[config.mk]
export PLATFORM = asap7
export DESIGN_NAME = proc_fetch_queue
export DESIGN_NICKNAME = d
export VERILOG_FILES = /design/src/rtl/proc_fetch_queue.sv
export SDC_FILE = /design/constraint.sdc
export NUM_CORES = 1
export LEC_CHECK = 0
export BUFFER_PORTS_ARGS = -buffer_cell BUFx2_ASAP7_75t_R
export CAP_MARGIN = 20
export CORE_ASPECT_RATIO = 1.4
export CORE_UTILIZATION = 55
export CORNER = BC
export DETAILED_ROUTE_END_ITERATION = 6
export PLACE_DENSITY = 0.79
export SETUP_SLACK_MARGIN = 30.0
export SYNTH_ARGS = -nofsm -noshare
export SYNTH_HDL_FRONTEND = slang
export SYNTH_SLANG_ARGS = --single-unit
[constraint.sdc]
# times in ps, capacitances in fF
create_clock -name clk -period 260 [get_ports clk]
set_input_delay 52 -clock clk [delete_from_list [all_inputs] [get_ports clk]]
set_output_delay 52 -clock clk [all_outputs]
set_load 1 [all_outputs]
[src/rtl/proc_fetch_queue.sv]
// TinyRV1 fetch stage: owns the PC, fetches from a combinational instruction memory
// and buffers {pc, inst} pairs for decode. Optional macro FETCH_BYPASS_EN adds a same-cycle empty-queue bypass.
module proc_fetch_queue #(
    parameter logic [31:0] RESET_ADDR = 32'h0000_0000,
    parameter int unsigned DEPTH      = 2
) (
    input  logic        clk,
    input  logic        rst,
    output logic        imemreq_val,
    output logic [31:0] imemreq_addr,
    input  logic [31:0] imemresp_data,
    input  logic        redirect_val,
    input  logic [31:0] redirect_target,
    output logic        inst_val,
    input  logic        inst_rdy,
    output logic [31:0] inst_data,
    output logic [31:0] inst_pc
);

    localparam int unsigned PTR_W = (DEPTH > 1) ? $clog2(DEPTH) : 1;
    localparam int unsigned CNT_W = PTR_W + 1;

    typedef struct packed {
        logic [31:0] pc;
        logic [31:0] data;
    } entry_t;

    entry_t             mem_q [DEPTH];
    entry_t             mem_d [DEPTH];
    logic [31:0]        pc_q, pc_d;
    logic [PTR_W-1:0]   head_q, head_d;
    logic [PTR_W-1:0]   tail_q, tail_d;
    logic [CNT_W-1:0]   count_q, count_d;

    logic head_val_c;
    logic deq_c;
    logic space_c;
    logic fetch_c;
    logic byp_c;
    logic enq_c;

    // Handshake terms; fetch is held off while reset is asserted even though count reads empty.
    always_comb begin
        head_val_c = (count_q != '0);
        deq_c      = head_val_c & inst_rdy;
        space_c    = (count_q < CNT_W'(DEPTH)) | ((count_q == CNT_W'(DEPTH)) & deq_c);
        fetch_c    = rst & space_c & ~redirect_val;
`ifdef FETCH_BYPASS_EN
        byp_c      = fetch_c & ~head_val_c;
`else
        byp_c      = 1'b0;
`endif
        // A bypassed word taken by decode this cycle never occupies a slot.
        enq_c      = fetch_c & ~(byp_c & inst_rdy);
    end

    always_comb begin
        imemreq_val  = fetch_c;
        imemreq_addr = pc_q;
        inst_val     = head_val_c | byp_c;
`ifdef FETCH_BYPASS_EN
        inst_data    = byp_c ? imemresp_data : mem_q[head_q].data;
        inst_pc      = byp_c ? pc_q          : mem_q[head_q].pc;
`else
        inst_data    = mem_q[head_q].data;
        inst_pc      = mem_q[head_q].pc;
`endif
    end

    // Next-state: redirect flushes everything and wins over fetch/deq.
    always_comb begin
        pc_d    = pc_q;
        head_d  = head_q;
        tail_d  = tail_q;
        count_d = count_q;
        mem_d   = mem_q;
        if (redirect_val) begin
            pc_d    = redirect_target & ~32'd3;
            head_d  = '0;
            tail_d  = '0;
            count_d = '0;
        end else begin
            if (deq_c) begin
                head_d = head_q + PTR_W'(1);
            end
            if (fetch_c) begin
                pc_d = pc_q + 32'd4;
            end
            if (enq_c) begin
                mem_d[tail_q] = '{pc: pc_q, data: imemresp_data};
                tail_d        = tail_q + PTR_W'(1);
            end
            case ({enq_c, deq_c})
                2'b10:   count_d = count_q + CNT_W'(1);
                2'b01:   count_d = count_q - CNT_W'(1);
                default: count_d = count_q;
            endcase
        end
    end

    always_ff @(posedge clk or negedge rst) begin
        if (!rst) begin
            pc_q    <= RESET_ADDR;
            head_q  <= '0;
            tail_q  <= '0;
            count_q <= '0;
            for (int i = 0; i < int'(DEPTH); i++) begin
                mem_q[i] <= '0;
            end
        end else begin
            pc_q    <= pc_d;
            head_q  <= head_d;
            tail_q  <= tail_d;
            count_q <= count_d;
            mem_q   <= mem_d;
        end
    end

endmodule

Word level (Yosys, flattened, before mapping):

Index checks and enable logic that the tools add are counted.

* register bits: 164
* latch bits: 0
* memory bits (writable): 0
* ROM bits: 0
* input bits: 68
* output and inout bits: 98
* logic and storage cells: 48
* memories kept: 0

* add/subtract/negate cells: 5
* $mul: 0
* div/mod/pow operators: 0
* magnitude comparators: 4
* equal/unequal tests: 3
* shifts and indexed selects: 0
* muxes and demuxes: 14
* bitwise operators: 8
* reductions and logical operators: 6

Operator list (count)
* 2-to-1 mux 64 bit: 4
* bitwise mux 128 bit: 1
* demux 64 bit (select 1 bit): 1
* 2-to-1 mux 32 bit: 2
* adder 32 x 3 -> 32 bit (second input constant): 1
* nonzero test 2 bit: 3
* AND 1 bit: 4
* == test 2 bit (second input constant): 2
* >= comparator 2 bit (second input constant): 2
* 2-to-1 mux 1 bit: 4
* NOT 1 -> 2 bit: 2
* one-hot mux 2 bit (2 select lines): 1
* nonzero test 3 bit: 1
* adder 1 bit (second input constant): 2
* adder 2 x 1 -> 2 bit (second input constant): 1
* == test 2 x 1 -> 1 bit (second input constant): 1
* < comparator 2 x 1 -> 1 bit (second input constant): 1
* < comparator 2 bit (second input constant): 1
* 2-to-1 mux 2 bit: 1
* AND reduction 2 bit: 1
* subtractor 2 x 1 -> 2 bit (second input constant): 1
* logical AND 1 bit: 1
* NOT 1 bit: 1
* bitwise OR 1 bit: 1

Depth between registers and ports, before layout:

* depth after elaboration: 9
* gate-level depth with buffers: 8
* mapped depth without buffers: 6

Worst setup path after synthesis:

No wires, ideal clock.

* path type: reg-to-reg
* start: register pc_q[5], in the netlist imemreq_addr[5]
* end: register pc_q[25], in the netlist imemreq_addr[25]
* setup time: 14.9 ps
* arrival: 205.0 ps
* data required time: 245.1 ps
* setup slack: 40.1 ps
* cell stages (with the launch flop): 8
* buffers on the path: 2
* period minus slack after synthesis: 219.9 ps
* cell sequence: DFFASRHQNx1 -> OR5x1 -> BUFx3 -> OR4x2 -> BUFx6f -> NOR2x1 -> AND4x1 -> AO221x1

* cells in the longest elaborated chain, start to end: 3

RTL lines
* from (decl): line 30 `logic [31:0] pc_q, pc_d;`
* from (signal assigned): line 111 `pc_q <= pc_d;`
* adder 32 x 3 -> 32 bit: line 87 `pc_d = pc_q + 32'd4;`
* 2-to-1 mux 32 bit: line 86 `if (fetch_c) begin`
* 2-to-1 mux 32 bit: line 77 `if (redirect_val) begin`

Every way passes these cells. The select of a mux whose other input is x is not followed.
A chain may end at the register's enable or synchronous reset.

Final worst setup path:

* start: register head_q
* end: output port inst_pc[27]

* cells in the longest elaborated chain, start to end: 4

RTL lines
* from (decl): line 31 `logic [PTR_W-1:0] head_q, head_d;`
* from (signal assigned): line 104 `head_q <= '0;`
* from (signal assigned): line 112 `head_q <= head_d;`
* NOT 1 -> 2 bit (implied by the code): line 66 `inst_pc = mem_q[head_q].pc;`
* 2-to-1 mux 64 bit (implied by the code) (3 in a row): line 66
* to (decl): line 17 `output logic [31:0] inst_pc`

Every way passes these cells. The select of a mux whose other input is x is not followed.

==> qor.csv <==
stage,metric,value,unit
setup_path,cp_top_family,buffers and inverters,
synthesis,ys_async_sr_fraction,100,%
synthesis,yosysTopAreaCellShare,49.8,%
timing,setup-tns-final,0,ps
layout,multi_input_area,52.5,µm²
setup_path,slowest_stage,DFFASRHQNx1,
layout,drive_above_1_share,36.9,%
timing,skew,4.15,ps
setup_path,cpPeakStageDelay,42,ps
setup_path,crit_path_start,head_q$_DFFE_PN0P_,
worst_hold_path,holdPathStages,2,
setup_path,cp_num_cells,5,
timing,finalWorstSetupSlack,6.51,ps
route,drt_wl_total,2700,µm
synthesis,yosys-top-cells-count,"DFFASRHQNx1, AO21x1, OA21x2",
placement,routabilityCongestion,0.549,
clocking,clock_latency,64,ps
placement,io_buffers,159,
route,wl_per_cell,1.99,µm
grt,grt_max_degree,120,
floorplan,dieWidth,14.5,µm
placement,dp_slack,20.4,ps
worst_hold_path,hp-class,in -> reg,
setup_path,critical_path_required,208,ps
timing,post-route-period-util,97.5,%
route,drt_first_pass_iters,4,
pwr,p_leak,0.0790,µW
synthesis,ys_seq_area_share,49.8,%
setup_path,rrSetupSlack,30,ps
flow_run,drv_cap,0,
setup_path,critPathBufInv,3,
placement,dpl_cell_area,141,µm²
clocking,cts.path.max_buffers,2,
synthesis,ys_top_cells_by_area,"DFFASRHQNx1, OA21x2, AO21x1, NAND2x1, INVx1",
grt,grt_pass1_vias,8437,
synthesis,synth_most_common_cell,DFFASRHQNx1,
pwr,irDropWorstVdd,7030,µV
floorplan,die_area,283,µm²
clocking,root_buffer,BUFx4,
setup_path,r2r-end,imemreq_addr[15]$_DFFE_PN0P_,
setup_path,rr_worst_depth,6,
placement,hpwl,1710,µm
route,wl_m2,878,µm
timing,rsz0062_at_grt,yes,
timing,drv_slew,0,
timing,clock.fmax,3.94,GHz
setup_path,crit_type,reg -> out,
route,antenna_left,0,
clocking,numClockSinks,158,
worst_hold_path,min_to,mem_q[90]$_DFFE_PN0P_,
pwr,power_density,20300,nW/µm²
layout,diodes,0,
clocking,numCtsBuffers,17,
setup_path,cp-start-kind,register,
setup_path,regToRegStartpoint,imemreq_addr[5]$_DFFE_PN0P_,
synthesis,synth_area,120,µm²
grt,grtUsageTotal,11.5,%
synthesis,yosysUniqueCellTypes,32,
route,wl_m3,1400,µm
clocking,clk_pin_slew,13,ps
setup_path,cp_data_arrival_time,201,ps
setup_path,cp_cell_sequence,"BUFx6f, BUFx12f, NAND2x1, OA21x2, BUFx2",
layout,register_area,59.9,µm²
timing,finalSetupViolCount,0,
grt,grt_overflow,0,
setup_path,crit_path_max_fanout,38,
synthesis,yosysTopAreaCell,DFFASRHQNx1,
route,routed.top_layer,M5,
timing,hold_viol_final,0,
route,m4_length,342,µm
route,vias,9274,
grt,grt_pass1_wl,4210,µm
setup_path,cp-end-kind,output pin,
synthesis,yosys_warnings,1,
worst_hold_path,min-delay-start,imemresp_data[26],
layout,nNetsFinal,1285,
route,avgViaCountPerCell,6.83,
floorplan,start_util,56.0,%
timing,max-slew-margin-rel,45.9,%
floorplan,rows,64,
floorplan,die_h,19.5,µm
synthesis,ys.flop_type,DFFASRHQNx1,
clocking,htreeDepth,4,
floorplan,boundaryPins,166,
clocking,cts_tree,done,
route,drtIter0Drc,204,
timing,worstMarginPinSlew,173,ps
floorplan,coreArea,215,µm²
timing,fin_crit,253,ps
layout,fin_area,154,µm²
synthesis,postSynthCellCount,866,
outcome,status,"complete, no violations",
synthesis,avgSynthCellArea,0.139,µm²
synthesis,synth-seq-cells,158,
route,drcViolationCount,0,
layout,synthToLayoutAreaGrowth,28.1,%
layout,fillers,1149,
-- kinds of logic (layout without fill, tap and decap cells) --
family                 count (synthesis)  in the layout  share of synthesized area, %
XOR/XNOR                               1              1                         0.133
other                                  2            162                        0.0728
AND/OR/NAND/NOR                      235            236                          17.6
flip-flops                           158            158                          49.8
AO/OA/AOI/OAI                        296            296                          24.4
buffers and inverters                174            377                          7.94
-- metal layers --
layer  global-route usage, %  vias to the layer above
M6                         0                        0
M3                      24.0                      730
M5                      3.13                        0
M2                      25.8                     5002
M1                         -                     3442
M4                      3.29                      100
M7                         0                        -
-- worst max-delay path by stage --
stage,slack (ps),endpoint
detailed placement,20,mem_q[101]$_DFFE_PN0P_
finish,7,inst_pc[27]
floorplan,40,imemreq_addr[25]$_DFFE_PN0P_
global route,0.04,inst_pc[9]
CTS,7,inst_pc[4]
global placement,21,mem_q[103]$_DFFE_PN0P_
-- final cells by class --
class,count,share of cell area [%]
clock buffers,20,2.60
clock inverters,12,0.653
inverters,111,3.18
multi-input cells,533,34.1
flip-flops and latches,158,38.9
well taps,128,2.42
tie cells,162,4.60
repair buffers,234,13.5
-- placed cells by master, fill, tap and decap left out, drive strengths merged, types with 5 or more instances in the layout --
master / netlist / final
AND3: 37 / 37
AND2: 7 / 7
OA21: 127 / 127
BUF: 63 / 254
OR3: 14 / 14
DFFASRHQN: 158 / 158
AO21: 133 / 133
OR2: 13 / 13
AO22: 7 / 7
OA211: 5 / 5
TIEHI: 1 / 158
AO32: 12 / 12
NAND2: 97 / 97
OR4: 13 / 14
NOR2: 37 / 37
AND4: 9 / 9
INV: 111 / 123
-- through the flow --
| step | util, % | instances | power [µW] | hold WS [ps] |
|---|---|---|---|---|
| 6_report | 71.7 | 1358 | 3120 | 2.87 |
| 5_1_grt | 71.7 | 1358 | 3210 | 0.0130 |
| 4_1_cts | 70.3 | 1326 | 3100 | 0.281 |
| 3_5_place_dp | 65.7 | 1276 | 2220 | 45.1 |
| 3_3_place_gp | 65.7 | 1276 | 2210 | 44.4 |
| 2_1_floorplan | - | 1026 | 1970 | 35.1 |
-- state kept, by name, summed over array words and instances (netlist names) --
name	cells
head_q	1
mem_q	124
imemreq_addr	30
tail_q	1
count_q	2
-- power by group --
group	leakage [µW]	internal (µW)	switching (µW)	total (µW)
Combinational	0.0559	589	461	1050
Clock	0.00455	458	374	832
Sequential	0.0186	1100	141	1240
-- what timing repair did --
action,4_1_cts,5_1_grt
endpoints found under the hold margin,8,18
setup buffers,8,13
endpoints found under the setup margin,65,83
hold buffers,2,17
resized for setup,44,10
pin swaps,18,7
cloned,8,2
Note: power is estimated with default switching activity, not from simulation.
